**config.mk**
```make
export PLATFORM = asap7
export DESIGN_NAME = mem_port_arbiter
export DESIGN_NICKNAME = d
export VERILOG_FILES = /design/src/rtl/mem_arb_pkg.sv /design/src/rtl/byte_lane_steer.sv /design/src/rtl/mem_port_arbiter.sv
export SDC_FILE = /design/constraint.sdc
export NUM_CORES = 1
export LEC_CHECK = 0
export BUFFER_PORTS_ARGS = -buffer_cell BUFx2_ASAP7_75t_R
export CORE_ASPECT_RATIO = 0.8
export CORE_MARGIN = 1
export CORE_UTILIZATION = 44
export CORNER = WC
export CTS_CLUSTER_DIAMETER = 40
export DETAILED_ROUTE_END_ITERATION = 10
export PLACE_DENSITY = 0.89
export RECOVER_POWER = 25
export SLEW_MARGIN = 25
export SYNTH_ARGS = -nofsm -noshare
export SYNTH_HDL_FRONTEND = slang
export SYNTH_SLANG_ARGS = --single-unit
```
**constraint.sdc**
```tcl
# times in ps, capacitances in fF
create_clock -name clk -period 1100 [get_ports clk]
set_input_delay 55 -clock clk [delete_from_list [all_inputs] [get_ports clk]]
set_output_delay 55 -clock clk [all_outputs]
set_load 5 [all_outputs]
```
**src/rtl/mem_arb_pkg.sv**
```systemverilog
// Shared types for the unified RAM port arbiter.
package mem_arb_pkg;
  localparam int LANES = 4;

  typedef enum logic {ARB_IDLE, ARB_BUSY} arb_state_t;
  typedef enum logic {SRC_IF, SRC_D} arb_src_t;

  typedef struct packed {
    arb_src_t   src;
    logic       is_byte;
    logic [1:0] lane;
  } rd_tag_t;
endpackage

```
**src/rtl/byte_lane_steer.sv**
```systemverilog
// Byte-lane steering: store mask/replication and load lane select with zero-extend.
module byte_lane_steer
  import mem_arb_pkg::*;
#(
  parameter int DATA_W = 32
) (
  input  logic              wr_byte_i,
  input  logic [1:0]        wr_lane_i,
  input  logic [DATA_W-1:0] wr_data_i,
  output logic [LANES-1:0]  wmask_o,
  output logic [DATA_W-1:0] wdata_o,
  input  logic              rd_byte_i,
  input  logic [1:0]        rd_lane_i,
  input  logic [DATA_W-1:0] rd_raw_i,
  output logic [DATA_W-1:0] rd_data_o
);
  logic [LANES-1:0][7:0] raw_lanes;

  assign raw_lanes = rd_raw_i;

  for (genvar l = 0; l < LANES; l++) begin : g_lane
    assign wmask_o[l]        = wr_byte_i ? (wr_lane_i == 2'(l)) : 1'b1;
    assign wdata_o[8*l +: 8] = wr_byte_i ? wr_data_i[7:0] : wr_data_i[8*l +: 8];
  end

  assign rd_data_o = rd_byte_i ? {{(DATA_W-8){1'b0}}, raw_lanes[rd_lane_i]} : rd_raw_i;
endmodule

```
**src/rtl/mem_port_arbiter.sv**
```systemverilog
// Arbitrates IF and D requesters onto one RAM port; data wins unless IF is starved.
// Define ARB_PERF_EN to add grant/conflict performance counters.
module mem_port_arbiter
  import mem_arb_pkg::*;
#(
  parameter int ADDR_W     = 32,
  parameter int DATA_W     = 32,
  parameter int MEM_LAT    = 1,
  parameter int STARVE_MAX = 4
) (
  input  logic              clk,
  input  logic              rst,
  input  logic              if_req,
  input  logic [ADDR_W-1:0] if_addr,
  output logic              if_gnt,
  output logic              if_rvalid,
  output logic [DATA_W-1:0] if_rdata,
  input  logic              d_req,
  input  logic              d_we,
  input  logic              d_byte,
  input  logic [ADDR_W-1:0] d_addr,
  input  logic [DATA_W-1:0] d_wdata,
  output logic              d_gnt,
  output logic              d_rvalid,
  output logic [DATA_W-1:0] d_rdata,
  output logic              mem_en,
  output logic              mem_we,
  output logic [ADDR_W-1:0] mem_addr,
  output logic [3:0]        mem_wmask,
  output logic [DATA_W-1:0] mem_wdata,
  input  logic [DATA_W-1:0] mem_rdata
`ifdef ARB_PERF_EN
  ,
  output logic [15:0]       perf_d_gnt,
  output logic [15:0]       perf_if_gnt,
  output logic [15:0]       perf_conflict
`endif
);
  arb_state_t  state_q, state_d;
  logic [1:0]  lat_q, lat_d;
  logic [3:0]  starve_q, starve_d;
  rd_tag_t     tag_q, tag_d;
  logic        if_rv_q, if_rv_d, d_rv_q, d_rv_d;
  logic        ret, legal, gnt_if, gnt_d, rd_gnt;
  logic [LANES-1:0]  st_wmask;
  logic [DATA_W-1:0] st_wdata, rd_steer;

  // lat_q counts down the cycles left until the outstanding read returns
  assign ret    = (state_q == ARB_BUSY) && (lat_q == 2'd0);
  assign legal  = !rst && ((state_q == ARB_IDLE) || ret);
  assign gnt_d  = legal && d_req && !(if_req && (starve_q == 4'(STARVE_MAX)));
  assign gnt_if = legal && !gnt_d && if_req;
  assign rd_gnt = gnt_if || (gnt_d && !d_we);

  assign if_gnt = gnt_if;
  assign d_gnt  = gnt_d;

  always_comb begin
    state_d  = state_q;
    lat_d    = lat_q;
    tag_d    = tag_q;
    starve_d = starve_q;
    if (state_q == ARB_BUSY) begin
      if (lat_q != 2'd0) lat_d = lat_q - 2'd1;
      else               state_d = ARB_IDLE;
    end
    if (rd_gnt) begin
      state_d       = ARB_BUSY;
      lat_d         = 2'(MEM_LAT - 1);
      tag_d.src     = gnt_d ? SRC_D : SRC_IF;
      tag_d.is_byte = gnt_d && d_byte;
      tag_d.lane    = gnt_d ? d_addr[1:0] : 2'b00;
    end
    if (!if_req || gnt_if)                           starve_d = 4'd0;
    else if (gnt_d && (starve_q < 4'(STARVE_MAX)))   starve_d = starve_q + 4'd1;
    if_rv_d = (state_d == ARB_BUSY) && (lat_d == 2'd0) && (tag_d.src == SRC_IF);
    d_rv_d  = (state_d == ARB_BUSY) && (lat_d == 2'd0) && (tag_d.src == SRC_D);
  end

  always_ff @(posedge clk or posedge rst) begin
    if (rst) begin
      state_q  <= ARB_IDLE;
      lat_q    <= 2'd0;
      starve_q <= 4'd0;
      tag_q    <= '0;
      if_rv_q  <= 1'b0;
      d_rv_q   <= 1'b0;
    end else begin
      state_q  <= state_d;
      lat_q    <= lat_d;
      starve_q <= starve_d;
      tag_q    <= tag_d;
      if_rv_q  <= if_rv_d;
      d_rv_q   <= d_rv_d;
    end
  end

  byte_lane_steer #(.DATA_W(DATA_W)) u_steer (
    .wr_byte_i (d_byte),
    .wr_lane_i (d_addr[1:0]),
    .wr_data_i (d_wdata),
    .wmask_o   (st_wmask),
    .wdata_o   (st_wdata),
    .rd_byte_i (tag_q.is_byte),
    .rd_lane_i (tag_q.lane),
    .rd_raw_i  (mem_rdata),
    .rd_data_o (rd_steer)
  );

  assign mem_en    = gnt_if || gnt_d;
  assign mem_we    = gnt_d && d_we;
  assign mem_addr  = gnt_d  ? (d_addr  & ~ADDR_W'(3)) :
                     gnt_if ? (if_addr & ~ADDR_W'(3)) : '0;
  assign mem_wmask = mem_we ? st_wmask : 4'h0;
  assign mem_wdata = mem_we ? st_wdata : '0;

  // RAM output is already registered; steering uses the tag before a same-cycle grant replaces it
  assign if_rvalid = if_rv_q;
  assign d_rvalid  = d_rv_q;
  assign if_rdata  = if_rv_q ? mem_rdata : '0;
  assign d_rdata   = d_rv_q  ? rd_steer  : '0;

`ifdef ARB_PERF_EN
  logic [15:0] perf_d_q, perf_if_q, perf_cf_q;

  always_ff @(posedge clk or posedge rst) begin
    if (rst) begin
      perf_d_q  <= 16'd0;
      perf_if_q <= 16'd0;
      perf_cf_q <= 16'd0;
    end else begin
      perf_d_q  <= perf_d_q  + 16'(gnt_d);
      perf_if_q <= perf_if_q + 16'(gnt_if);
      perf_cf_q <= perf_cf_q + 16'(if_req && d_req);
    end
  end

  assign perf_d_gnt    = perf_d_q;
  assign perf_if_gnt   = perf_if_q;
  assign perf_conflict = perf_cf_q;
`endif
endmodule
```
**Word level (Yosys, flattened, before mapping)**

Cells that the tools add are included.
Widths: inputs -> output; s select.

- Bits in registers: 13
- Output and inout port bits: 138
- Logic and storage cells: 73

- Add/subtract/negate cells: 2
- Magnitude comparators: 2
- Equality and inequality tests: 4
- Muxes and demuxes: 27
- Bitwise operators: 2
- Reduce and logical (&&, ||, !) cells: 28

Operators by type and width:

| kind | number |
|---|---|
| $mux 32 | 6 |
| $mux 8 | 4 |
| $bmux 8 s2 | 1 |
| $mux 4 | 4 |
| $logic_and 1x1->1 | 14 |
| $mux 1 | 8 |
| $mux 2 | 4 |
| $logic_not 2->1 | 3 |
| $logic_not 1->1 | 5 |
| $add 4x1->4 const B | 1 |
| $eq 2x2->1 const B | 2 |
| $eq 4x3->1 const B | 1 |
| $logic_or 1x1->1 | 4 |
| $lt 4x3->1 const B | 1 |
| $reduce_bool 2->1 | 2 |
| $lt 2x3->1 const B | 1 |
| $eq 2x1->1 const B | 1 |
| $not 1->1 | 2 |
| $sub 2x1->2 const B | 1 |

**Depth between registers and ports, before layout**

Gate-level depths: netlist (run 1).

- Depth after elaboration: 14
- Depth in mapped cells: 7

**Modules after synthesis**

A second synthesis (run 1) with hierarchy kept.

- Cells, all modules: 399
- Area total of the unflattened synthesis: 40.460 um2

Modules (own cells, without submodules):

| module | instances | cells each | area an instance (um2) |
|---|---|---|---|
| mem_port_arbiter | 1 | 260 | 28.154 |
| byte_lane_steer | 1 | 139 | 12.306 |

**Least setup slack after synthesis (run 1)**

Ideal clock, no wire load.

- Path type: flip-flop to output port
- From: reg starve_q[1]
- To: out mem_wmask[0]
- Arrival: 370.2 ps
- Slack: 674.8 ps
- Stages on the path, launching flop included: 7
- Cells stage by stage: DFFASRHQNx1 -> NAND3x1 -> OA31x2 -> AND3x1 -> BUFx6f -> BUFx6f -> OA21x2

- Cells in the longest elaborated chain, start to end: 6

RTL lines:

| item | line | RTL |
|---|---|---|
| from (decl) | mem_port_arbiter.sv:41 | `logic [3:0] starve_q, starve_d;` |
| from (signal assigned) | mem_port_arbiter.sv:91 | `starve_q <= starve_d;` |
| $eq 4x3->1 | mem_port_arbiter.sv:51 | `assign gnt_d = legal && d_req && !(if_req && (starve_q == 4'(STARVE_MAX)));` |
| $logic_and 1x1->1 | mem_port_arbiter.sv:51 |  |
| $logic_not 1->1 | mem_port_arbiter.sv:51 |  |
| $logic_and 1x1->1 | mem_port_arbiter.sv:51 |  |
| $logic_and 1x1->1 | mem_port_arbiter.sv:111 | `assign mem_we = gnt_d && d_we;` |
| named net mem_we | mem_port_arbiter.sv:27 | `output logic mem_we,` |
| $mux 4 | mem_port_arbiter.sv:114 | `assign mem_wmask = mem_we ? st_wmask : 4'h0;` |
| to (decl) | mem_port_arbiter.sv:29 | `output logic [3:0] mem_wmask,` |

The timed path passes the listed nets, and every way through them passes these cells.

**Final worst setup path (run 1)**

- From: reg starve_q[0]
- To: out mem_wdata[0]

- Cells in the longest elaborated chain, start to end: 6

RTL lines:

| item | line | RTL |
|---|---|---|
| $eq 4x3->1 | mem_port_arbiter.sv:51 |  |
| $logic_and 1x1->1 | mem_port_arbiter.sv:51 |  |
| $logic_not 1->1 | mem_port_arbiter.sv:51 |  |
| $logic_and 1x1->1 | mem_port_arbiter.sv:51 |  |
| $logic_and 1x1->1 | mem_port_arbiter.sv:111 |  |
| $mux 32 | mem_port_arbiter.sv:115 | `assign mem_wdata = mem_we ? st_wdata : '0;` |
| to (decl) | mem_port_arbiter.sv:30 | `output logic [DATA_W-1:0] mem_wdata,` |

Every way passes these cells.

==> results of run 1 <==
[placed cells by master (no fill, tap or decap)]
| cell type | n |
|---|---|
| OR2x2 | 6 |
| AND4x1 | 1 |
| OA211x2 | 10 |
| AO221x1 | 2 |
| INVx2 | 1 |
| AND2x2 | 119 |
| BUFx2 | 276 |
| INVx1 | 33 |
| NAND2x1 | 10 |
| OA21x2 | 35 |
| TIEHIx1 | 13 |
| TIELOx1 | 2 |
| AND3x1 | 60 |
| AND5x1 | 1 |
| OR4x1 | 1 |
| DFFASRHQNx1 | 13 |
| AO21x1 | 35 |
| BUFx6f | 1 |
| NOR2x1 | 6 |
| OR3x1 | 3 |
| NAND3x1 | 1 |
| OAI21x1 | 2 |
| AO32x1 | 12 |
| OA31x2 | 1 |
| AO31x2 | 1 |
| AOI21x1 | 2 |
| BUFx4f | 1 |
[through the flow]
stage | hold slack [ps] | util [%]
2_1_floorplan | 68.7 | -
3_3_place_gp | 104 | 67.6
3_5_place_dp | 104 | 68.0
4_1_cts | 32.4 | 68.3
5_1_grt | 32.9 | 68.3
6_report | 33.1 | 68.3
[where the power goes]
| group | switching [mW] | internal, mW | total, mW |
|---|---|---|---|
| Clock | 0.00339 | 0.00286 | 0.00625 |
| Combinational | 0.0210 | 0.0193 | 0.0411 |
| Sequential | 0.000936 | 0.00771 | 0.00867 |
| Total | 0.0253 | 0.0298 | 0.0560 |
[critical path, delay by kind of cell (launching register included)]
family | cells | cell delay, ps
and+or+nand+nor | 3 | 163
buffers and inverters | 2 | 133
AOI/OAI and AO/OA | 1 | 121
DFF | 1 | 137
[logic make-up (layout without fill, tap and decap cells)]
family,Yosys count,in the layout,synth area share [%]
buffers and inverters,82,312,13.7
other,2,15,0.224
AND/OR/NAND/NOR,208,208,46.9
AO/OA/AOI/OAI,100,100,26.6
flip-flops,13,13,12.6
[area by class of cell]
cell class	instances	area, sq um
sequential	13	4.93
tie	15	0.656
multi-input combinational	308	28.7
fill	519	26.9
clock buffer	4	0.292
timing repair buffer	274	20.1
tap	60	1.75
inverter	34	1.50
[metal layers]
layer	up-vias	global-route usage (%)
M1	1812	-
M4	184	4.61
M7	-	0
M5	0	7.15
M3	424	23.5
M2	2148	24.8
M6	0	0
[worst paths after layout]
| check | endpoint | slack, ps | depth (start not counted) |
|---|---|---|---|
| max | mem_wdata[0] | 419 | 6 |
| min | starve_q[3] | 33 | 2 |
| max reg2reg | tag_q[2] | 623 | 4 |
| min reg2reg | starve_q[2] | 107 | 1 |
| max in group asynchronous | if_rvalid | 1025 | 2 |
| min in group clk | tag_q[1] | 35 | 2 |
[flip-flops by register name, summed over array words and instances (netlist names)]
name / cells
if_rvalid: 1
starve_q: 4
state_q: 1
lat_q: 2
d_rvalid: 1
tag_q: 4
==> flow_summary.html, run 1 <==
<table>
<tr><th>Metric</th><th>Value</th></tr>
<tr><th colspan="2">Synthesis</th></tr>
<tr><td>Gate Count Post-Synth</td><td>a little over 400</td></tr>
<tr><td>Top_reg_cell synth</td><td>DFFASRHQNx1</td></tr>
<tr><td>Largest cells by area after synthesis</td><td>AND2x2, AND3x1, DFFASRHQNx1</td></tr>
<tr><td>Count of unique library cells instantiated by Yosys</td><td>27</td></tr>
<tr><td>Fraction of post-synthesis cell area in the top cell type by area</td><td>26.6%</td></tr>
<tr><td>Mean cell area of the mapped netlist</td><td>0.0965 sq um</td></tr>
<tr><td>Synth Cell Area</td><td>39.1 sq um</td></tr>
<tr><td>Dominant cell by count in the synthesized netlist</td><td>AND2x2</td></tr>
<tr><td>Number of warnings reported in the yosys synthesis log</td><td>1</td></tr>
<tr><td>Sequential cell area fraction in the yosys report</td><td>12.6%</td></tr>
<tr><td>Fraction of registers with async set or reset after synthesis</td><td>100%</td></tr>
<tr><td>Biggest area consumer among synthesized cells</td><td>AND2x2</td></tr>
<tr><td>List of most frequent post-synthesis cells</td><td>AND2x2, AND3x1, BUFx2, AO21x1, OA21x2</td></tr>
<tr><td>Register bit total from synthesis</td><td>13</td></tr>
<tr><th colspan="2">Clocking</th></tr>
<tr><td>Quantity of gates resized following cts</td><td>0</td></tr>
<tr><td>Clock sinks</td><td>13</td></tr>
<tr><td>Clock Pin Slew Worst Setup and Hold Paths</td><td>35 ps</td></tr>
<tr><td>Maximum clock path buffer count</td><td>2</td></tr>
<tr><td>H-tree depth</td><td>1</td></tr>
<tr><td>Num CTS Buffers</td><td>3</td></tr>
<tr><td>TritonCTS clock tree</td><td>done</td></tr>
<tr><td>Setup repair bufs after CTS</td><td>0</td></tr>
<tr><td>Clock network latency to the later pin of the worst-skew pair</td><td>61 ps</td></tr>
<tr><td>Root cell of the clock tree</td><td>BUFx2</td></tr>
<tr><td>Cts-stage hold buffer count</td><td>0</td></tr>
<tr><th colspan="2">Layout</th></tr>
<tr><td>Area added between synthesis and finish</td><td>48.3%</td></tr>
<tr><td>Post-route insts no fill</td><td>708</td></tr>
<tr><td>Finished layout cell area</td><td>58.0 sq um</td></tr>
<tr><td>Ratio of cells with drive above 1 in the final layout</td><td>69.6%</td></tr>
<tr><td>Antenna Diode Count</td><td>0</td></tr>
<tr><td>Final #Nets</td><td>between 700 and 800</td></tr>
<tr><th colspan="2">Floorplan</th></tr>
<tr><td>Chip Height</td><td>roughly 10 microns</td></tr>
<tr><td>Rows</td><td>30</td></tr>
<tr><td>DIE WIDTH</td><td>12.5 microns</td></tr>
<tr><td>DIE AREA</td><td>approximately 130 sq um</td></tr>
<tr><td>I/O Pins</td><td>272</td></tr>
<tr><td>Initial core utilization</td><td>46.1%</td></tr>
<tr><td>Area of the core</td><td>84.9 sq um</td></tr>
<tr><th colspan="2">Placed design</th></tr>
<tr><td>Post-detailed-placement cell area</td><td>57.7 sq um</td></tr>
<tr><td>Number of port buffers</td><td>267</td></tr>
<tr><td>Pre-CTS setup slack</td><td>475 ps</td></tr>
<tr><td>Number of placed cells counting well taps</td><td>between 700 and 800</td></tr>
<tr><td>HPWL after detailed placement</td><td>between 1 and 1.5 mm</td></tr>
<tr><td>Placer congestion estimate</td><td>roughly 0.56</td></tr>
<tr><th colspan="2">STA</th></tr>
<tr><td>RSZ-0062 raised after global routing</td><td>false</td></tr>
<tr><td>Worst Tran Pin Value</td><td>roughly 270 ps</td></tr>
<tr><td>Final Worst Setup Slack</td><td>419 ps</td></tr>
<tr><td>Achievable Freq</td><td>about 1500 MHz</td></tr>
<tr><td>Worst Clk Skew</td><td>4.48 ps</td></tr>
<tr><td>Count of final max-slew check failures</td><td>0</td></tr>
<tr><td>Tightest slew margin relative to the limit</td><td>16.2%</td></tr>
<tr><td>Final Setup Violations</td><td>0</td></tr>
<tr><td>Clock period minus final worst setup slack</td><td>681 ps</td></tr>
<tr><td>Hold Vio Cnt, Final</td><td>0</td></tr>
<tr><td>Sum of negative setup slack</td><td>0 ps</td></tr>
<tr><td>Final clock period utilization by the worst path</td><td>between 60% and 70%</td></tr>
<tr><th colspan="2">Worst setup path</th></tr>
<tr><td>Start point of the critical path</td><td>starve_q[0]</td></tr>
<tr><td>Cell with the most instances on the worst path</td><td>BUFx2</td></tr>
<tr><td>Arrival time of the worst setup path</td><td>626 ps</td></tr>
<tr><td>Required time at the worst-slack endpoint</td><td>1045 ps</td></tr>
<tr><td>Critical path endpoint category</td><td>output pin</td></tr>
<tr><td>Largest stage delay, worst path</td><td>137 ps</td></tr>
<tr><td>Slowest library cell on the worst path</td><td>DFFASRHQNx1</td></tr>
<tr><td>Crit Path Class</td><td>register to output pin</td></tr>
<tr><td>Crit-path cells</td><td>NAND3x1, OA31x2, AND3x1, BUFx2, AND2x2, BUFx2</td></tr>
<tr><td>Maximum fanout count along the critical path</td><td>37</td></tr>
<tr><td>Worst R2R Start</td><td>starve_q[0]</td></tr>
<tr><td>Startpoint Class</td><td>register</td></tr>
<tr><th colspan="2">Global route</th></tr>
<tr><td>First-pass GRT wire length</td><td>2.12 mm</td></tr>
<tr><td>Vias in the first global route</td><td>4,495</td></tr>
<tr><td>Gr usage total</td><td>12.2%</td></tr>
<tr><td>Largest net degree at the start of global routing</td><td>39</td></tr>
<tr><td>Total grt overflow</td><td>0</td></tr>
<tr><th colspan="2">Power and ir drop</th></tr>
<tr><td>Maximum resistive drop on vdd</td><td>0.000352 V</td></tr>
<tr><td>Cell leakage power</td><td>roughly 870 nW</td></tr>
<tr><td>Power density normalized to cell area</td><td>966 nW/um^2</td></tr>
<tr><td>Total power draw</td><td>~0.056 mW</td></tr>
<tr><th colspan="2">Route</th></tr>
<tr><td>M3 WL post-DR</td><td>about 600 microns</td></tr>
<tr><td>Initial drt markers</td><td>141</td></tr>
<tr><td>Drt drc</td><td>0</td></tr>
<tr><td>1st-pass router iterations</td><td>3</td></tr>
<tr><td>Wire length on M2</td><td>418 microns</td></tr>
<tr><td>Top layer reached by signal wires</td><td>M5</td></tr>
<tr><td>Total length of routed wires</td><td>roughly 1.4 mm</td></tr>
<tr><td>Via-to-Cell Ratio</td><td>6.45</td></tr>
<tr><td>Via count of the routed design</td><td>4,568</td></tr>
<tr><td>M4 wire length</td><td>193 microns</td></tr>
<tr><td>Final routed wire length divided by cell count</td><td>1.95 microns</td></tr>
<tr><td>Number of nets still failing antenna checks after routing</td><td>0</td></tr>
<tr><th colspan="2">Worst hold path</th></tr>
<tr><td>Hold WC Path Type</td><td>input pin to async pin</td></tr>
<tr><th colspan="2">Outcome</th></tr>
<tr><td>Run status</td><td>complete, no violations</td></tr>
<tr><th colspan="2">Job</th></tr>
<tr><td>Number of max-capacitance violations reported</td><td>0</td></tr>
</table>
Power figures use the tool's default switching activity.
==> run 2, diff against run 1 <==
ABC_AREA = 1   (was default)
CORE_UTILIZATION = 41   (was 44)
PLACE_DENSITY = 0.84   (was 0.89)
clock period = 640 ps   (was 1100 ps; I/O delays follow)
==> run 2 against run 1 <==
Flip-flop and latch count did not move; synthesized cell count rose by 5.9%; utilization fell by 4.2 points; total power rose by 150%; count of clock-buffer cells in the layout did not move; sequential power rose by 120%; non-clock buffer count rose by 2; routed wire length fell by 8.1%; sequential share of layout area fell by 0.34 points; combinational power rose to 2.6 times the previous value; register-to-register slack got worse by 430 ps.
==> flow_summary.html, run 2 <==
<table>
<tr><th>Metric</th><th>Value</th></tr>
<tr><th colspan="2">Floorplan</th></tr>
<tr><td>Chip Height</td><td>10.8 microns (was 10.4 microns)</td></tr>
<tr><td>Area of the core</td><td>94.2 sq um (was 84.9 sq um)</td></tr>
<tr><td>Rows</td><td>32 (was 30)</td></tr>
<tr><td>DIE AREA</td><td>140 sq um (was 131 sq um)</td></tr>
<tr><td>I/O Pins</td><td>272 (unchanged)</td></tr>
<tr><td>DIE WIDTH</td><td>13.0 microns (was 12.5 microns)</td></tr>
<tr><td>Initial core utilization</td><td>41.9% (was 46.1%)</td></tr>
<tr><th colspan="2">Global route</th></tr>
<tr><td>Total grt overflow</td><td>0 (unchanged)</td></tr>
<tr><td>Largest net degree at the start of global routing</td><td>33 (was 39)</td></tr>
<tr><td>First-pass GRT wire length</td><td>1.93 mm (was 2.12 mm)</td></tr>
<tr><td>Vias in the first global route</td><td>4,368 (was 4,495)</td></tr>
<tr><td>Gr usage total</td><td>10.5% (was 12.2%)</td></tr>
<tr><th colspan="2">Route</th></tr>
<tr><td>Number of nets still failing antenna checks after routing</td><td>0 (unchanged)</td></tr>
<tr><td>Via-to-Cell Ratio</td><td>5.92 (was 6.45)</td></tr>
<tr><td>Via count of the routed design</td><td>4,497 (was 4,568)</td></tr>
<tr><td>Total length of routed wires</td><td>1.27 mm (was 1.38 mm)</td></tr>
<tr><td>Initial drt markers</td><td>84 (was 141)</td></tr>
<tr><td>Final routed wire length divided by cell count</td><td>1.67 microns (was 1.95 microns)</td></tr>
<tr><td>1st-pass router iterations</td><td>2 (was 3)</td></tr>
<tr><td>Drt drc</td><td>0 (unchanged)</td></tr>
<tr><th colspan="2">Clocking</th></tr>
<tr><td>Num CTS Buffers</td><td>3 (unchanged)</td></tr>
<tr><td>H-tree depth</td><td>1 (unchanged)</td></tr>
<tr><td>Clock Pin Slew Worst Setup and Hold Paths</td><td>26 ps (was 35 ps)</td></tr>
<tr><td>Clock network latency to the later pin of the worst-skew pair</td><td>70 ps (was 61 ps)</td></tr>
<tr><td>Clock sinks</td><td>13 (unchanged)</td></tr>
<tr><td>Quantity of gates resized following cts</td><td>0 (unchanged)</td></tr>
<tr><td>Maximum clock path buffer count</td><td>2 (unchanged)</td></tr>
<tr><td>Cts-stage hold buffer count</td><td>0 (unchanged)</td></tr>
<tr><td>Root cell of the clock tree</td><td>BUFx4 (was BUFx2)</td></tr>
<tr><td>Setup repair bufs after CTS</td><td>0 (unchanged)</td></tr>
<tr><td>TritonCTS clock tree</td><td>done (unchanged)</td></tr>
<tr><th colspan="2">Synthesis</th></tr>
<tr><td>Sequential cell area fraction in the yosys report</td><td>12.5% (was 12.6%)</td></tr>
<tr><td>Number of warnings reported in the yosys synthesis log</td><td>1 (unchanged)</td></tr>
<tr><td>Count of unique library cells instantiated by Yosys</td><td>28 (was 27)</td></tr>
<tr><td>Dominant cell by count in the synthesized netlist</td><td>NOR2x1 (was AND2x2)</td></tr>
<tr><td>Top_reg_cell synth</td><td>DFFASRHQNx1 (unchanged)</td></tr>
<tr><td>Gate Count Post-Synth</td><td>429 (was 405)</td></tr>
<tr><td>Fraction of registers with async set or reset after synthesis</td><td>100% (unchanged)</td></tr>
<tr><td>Register bit total from synthesis</td><td>13 (unchanged)</td></tr>
<tr><td>Synth Cell Area</td><td>39.5 sq um (was 39.1 sq um)</td></tr>
<tr><td>Fraction of post-synthesis cell area in the top cell type by area</td><td>25.0% (was 26.6%)</td></tr>
<tr><td>Biggest area consumer among synthesized cells</td><td>NOR2x1 (was AND2x2)</td></tr>
<tr><td>List of most frequent post-synthesis cells</td><td>NOR2x1, INVx1, AO21x1, OA21x2, NAND2x1 (was AND2x2, AND3x1, BUFx2, AO21x1, OA21x2)</td></tr>
<tr><td>Mean cell area of the mapped netlist</td><td>0.0921 sq um (was 0.0965 sq um)</td></tr>
<tr><td>Largest cells by area after synthesis</td><td>NOR2x1, DFFASRHQNx1, INVx1 (was AND2x2, AND3x1, DFFASRHQNx1)</td></tr>
<tr><th colspan="2">STA</th></tr>
<tr><td>RSZ-0062 raised after global routing</td><td>false (unchanged)</td></tr>
<tr><td>Final Worst Setup Slack</td><td>71.4 ps (was 419 ps)</td></tr>
<tr><td>Count of final max-slew check failures</td><td>0 (unchanged)</td></tr>
<tr><td>Final clock period utilization by the worst path</td><td>slightly below 90%</td></tr>
<tr><td>Clock period minus final worst setup slack</td><td>569 ps</td></tr>
<tr><td>Hold Vio Cnt, Final</td><td>0 (unchanged)</td></tr>
<tr><td>Sum of negative setup slack</td><td>0 ps (unchanged)</td></tr>
<tr><td>Final Setup Violations</td><td>0 (unchanged)</td></tr>
<tr><td>Tightest slew margin relative to the limit</td><td>43.8% (was 16.2%)</td></tr>
<tr><td>Worst Clk Skew</td><td>3.44 ps (was 4.48 ps)</td></tr>
<tr><td>Worst Tran Pin Value</td><td>180 ps (was 268 ps)</td></tr>
<tr><td>Achievable Freq</td><td>1760 MHz</td></tr>
<tr><th colspan="2">Layout</th></tr>
<tr><td>Finished Core Util</td><td>64.1% (was 68.3%)</td></tr>
<tr><td>Antenna Diode Count</td><td>0 (unchanged)</td></tr>
<tr><td>Biggest regs</td><td>starve_q (4), tag_q (4), lat_q (2) (unchanged)</td></tr>
<tr><td>FF+latch area</td><td>4.93 sq um (unchanged)</td></tr>
<tr><td>Fillcell total</td><td>536 (was 519)</td></tr>
<tr><td>Ratio of cells with drive above 1 in the final layout</td><td>49.4% (was 69.6%)</td></tr>
<tr><td>Multi-input gate area in the final layout</td><td>27.4 sq um (was 28.7 sq um)</td></tr>
<tr><td>Most used cells in the layout excluding fill and tap cells</td><td>BUFx2, NOR2x1, INVx1 (was BUFx2, AND2x2, AND3x1)</td></tr>
<tr><td>Most common library cell in the layout ignoring fill and taps</td><td>BUFx2 (unchanged)</td></tr>
<tr><td>Area added between synthesis and finish</td><td>52.8% (was 48.3%)</td></tr>
<tr><td>Final #Nets</td><td>831 (was 783)</td></tr>
<tr><th colspan="2">Job</th></tr>
<tr><td>Number of max-capacitance violations reported</td><td>0 (unchanged)</td></tr>
<tr><th colspan="2">Placed design</th></tr>
<tr><td>HPWL after detailed placement</td><td>1.13 mm (was 1.18 mm)</td></tr>
<tr><td>Number of port buffers</td><td>267 (unchanged)</td></tr>
<tr><td>Placer congestion estimate</td><td>0.601 (was 0.562)</td></tr>
<tr><td>Pre-CTS setup slack</td><td>146 ps (was 475 ps)</td></tr>
<tr><th colspan="2">Worst hold path</th></tr>
<tr><td>End point of the worst hold path</td><td>tag_q[1]</td></tr>
<tr><td>Instance count along the most critical hold path</td><td>3</td></tr>
<tr><td>Start point of the worst hold path</td><td>d_addr[1]</td></tr>
<tr><td>Hold WC Path Type</td><td>input pin to register (was input pin to async pin)</td></tr>
<tr><th colspan="2">Worst setup path</th></tr>
<tr><td>Slowest library cell on the worst path</td><td>DFFASRHQNx1 (unchanged)</td></tr>
<tr><td>Crit Path Class</td><td>register to output pin (unchanged)</td></tr>
<tr><td>Largest stage delay, worst path</td><td>124 ps (was 137 ps)</td></tr>
<tr><td>Maximum fanout count along the critical path</td><td>25 (was 37)</td></tr>
<tr><td>Crit-path cells</td><td>NAND2x2, NOR2x1, AOI21x1, NAND3x1, INVx4, OA21x2, BUFx2 (was NAND3x1, OA31x2, AND3x1, BUFx2, AND2x2, BUFx2)</td></tr>
<tr><td>Worst R2R Path Depth</td><td>6 (was 4)</td></tr>
<tr><td>Worst R2R Setup Slack</td><td>198 ps (was 623 ps)</td></tr>
<tr><td>Required time at the worst-slack endpoint</td><td>608 ps (was 1045 ps)</td></tr>
<tr><td>Endpoint of the lowest-slack register-to-register path</td><td>tag_q[3] (was tag_q[2])</td></tr>
<tr><td>Worst R2R Start</td><td>lat_q[1] (was starve_q[0])</td></tr>
<tr><td>Arrival time of the worst setup path</td><td>537 ps (was 626 ps)</td></tr>
<tr><td>Startpoint Class</td><td>register (unchanged)</td></tr>
<tr><td>Critical path endpoint category</td><td>output pin (unchanged)</td></tr>
<tr><th colspan="2">Outcome</th></tr>
<tr><td>Run status</td><td>complete, no violations (unchanged)</td></tr>
<tr><th colspan="2">Power and ir drop</th></tr>
<tr><td>Cell leakage power</td><td>842 nW (was 872 nW)</td></tr>
<tr><td>Maximum resistive drop on vdd</td><td>0.00123 V (was 0.000352 V)</td></tr>
<tr><td>Power density normalized to cell area</td><td>2280 nW/um^2 (was 966 nW/um^2)</td></tr>
</table>
==> run 2: cell count changes after synthesis, moves of 6 or more <==
cell	before	now
AOI21x1	2	8
NOR2x1	6	113
AND2x2	119	15
AO21x1	35	46
NAND2x1	10	19
AO32x1	12	0
AND3x1	60	14
OAI22x1	0	8
INVx1	33	99
OR2x2	6	0
BUFx2	41	17
==> run 2: layer usage <==
layer  wire (microns)  GRT usage (%)  vias up  part of all wire, %
M6                  0              0        0                    0
M1                  -              -     1821                    -
M4                207           6.36      139                   16
M5                122           4.88        0                  9.6
M7                  0              0        -                    0
M3                530           19.9      389                   42
M2                407           20.6     2148                   32
==> run 2: where the power goes <==
part           internal (mW)  switching, mW
sequential            0.0156        0.00372
clock                0.00776        0.00599
combinational         0.0412         0.0627
total                 0.0646         0.0724
==> run 2: how the worst max path moves through the flow <==
stage / startpoint / endpoint / slack, ps / cells after the start
final: starve_q[0] / mem_wdata[9] / 71 / 7
after CTS: starve_q[0] / mem_addr[26] / 66 / 8
after global placement: starve_q[0] / mem_addr[20] / 156 / 8
after detailed placement: starve_q[0] / mem_addr[26] / 146 / 8
after global routing: lat_q[1] / mem_wdata[9] / 50 / 6
after floorplan: starve_q[0] / mem_wdata[22] / 217 / 7
==> run 2: logic make-up after synthesis <==
logic type / Yosys count / synth area share, %
and+or+nand+nor: 174 / 41.0
buffers and inverters: 128 / 17.4
AOI/OAI and AO/OA: 112 / 28.8
DFF: 13 / 12.5
other: 2 / 0.221
==> run 2: area by class of cell <==
class | instances | share of cell area (%)
well taps | 64 | 3.09
inverters | 102 | 7.51
flip-flops and latches | 13 | 8.16
tie cells | 15 | 1.09
repair buffers | 276 | 34.2
clock buffers | 4 | 0.628
multi-input cells | 286 | 45.3
==> run 2: critical path, delay by kind of cell (launching register included) <==
| family | cells | cell delay [ps] |
|---|---|---|
| AOI/OAI and AO/OA | 2 | 93 |
| buffers and inverters | 2 | 104 |
| DFF | 1 | 124 |
| and+or+nand+nor | 3 | 137 |
==> run 2: metrics by stage <==
step           instance area [sq um]  instances  hold slack (ps)  power, mW
5_1_grt                         60.4        760             1.99      0.143
4_1_cts                         60.3        758             2.99      0.138
3_5_place_dp                    59.9        754             79.6      0.124
3_3_place_gp                    59.5        752             79.1      0.122
6_report                        60.4        760             2.87      0.138
2_1_floorplan                   40.1        442             41.6     0.0939
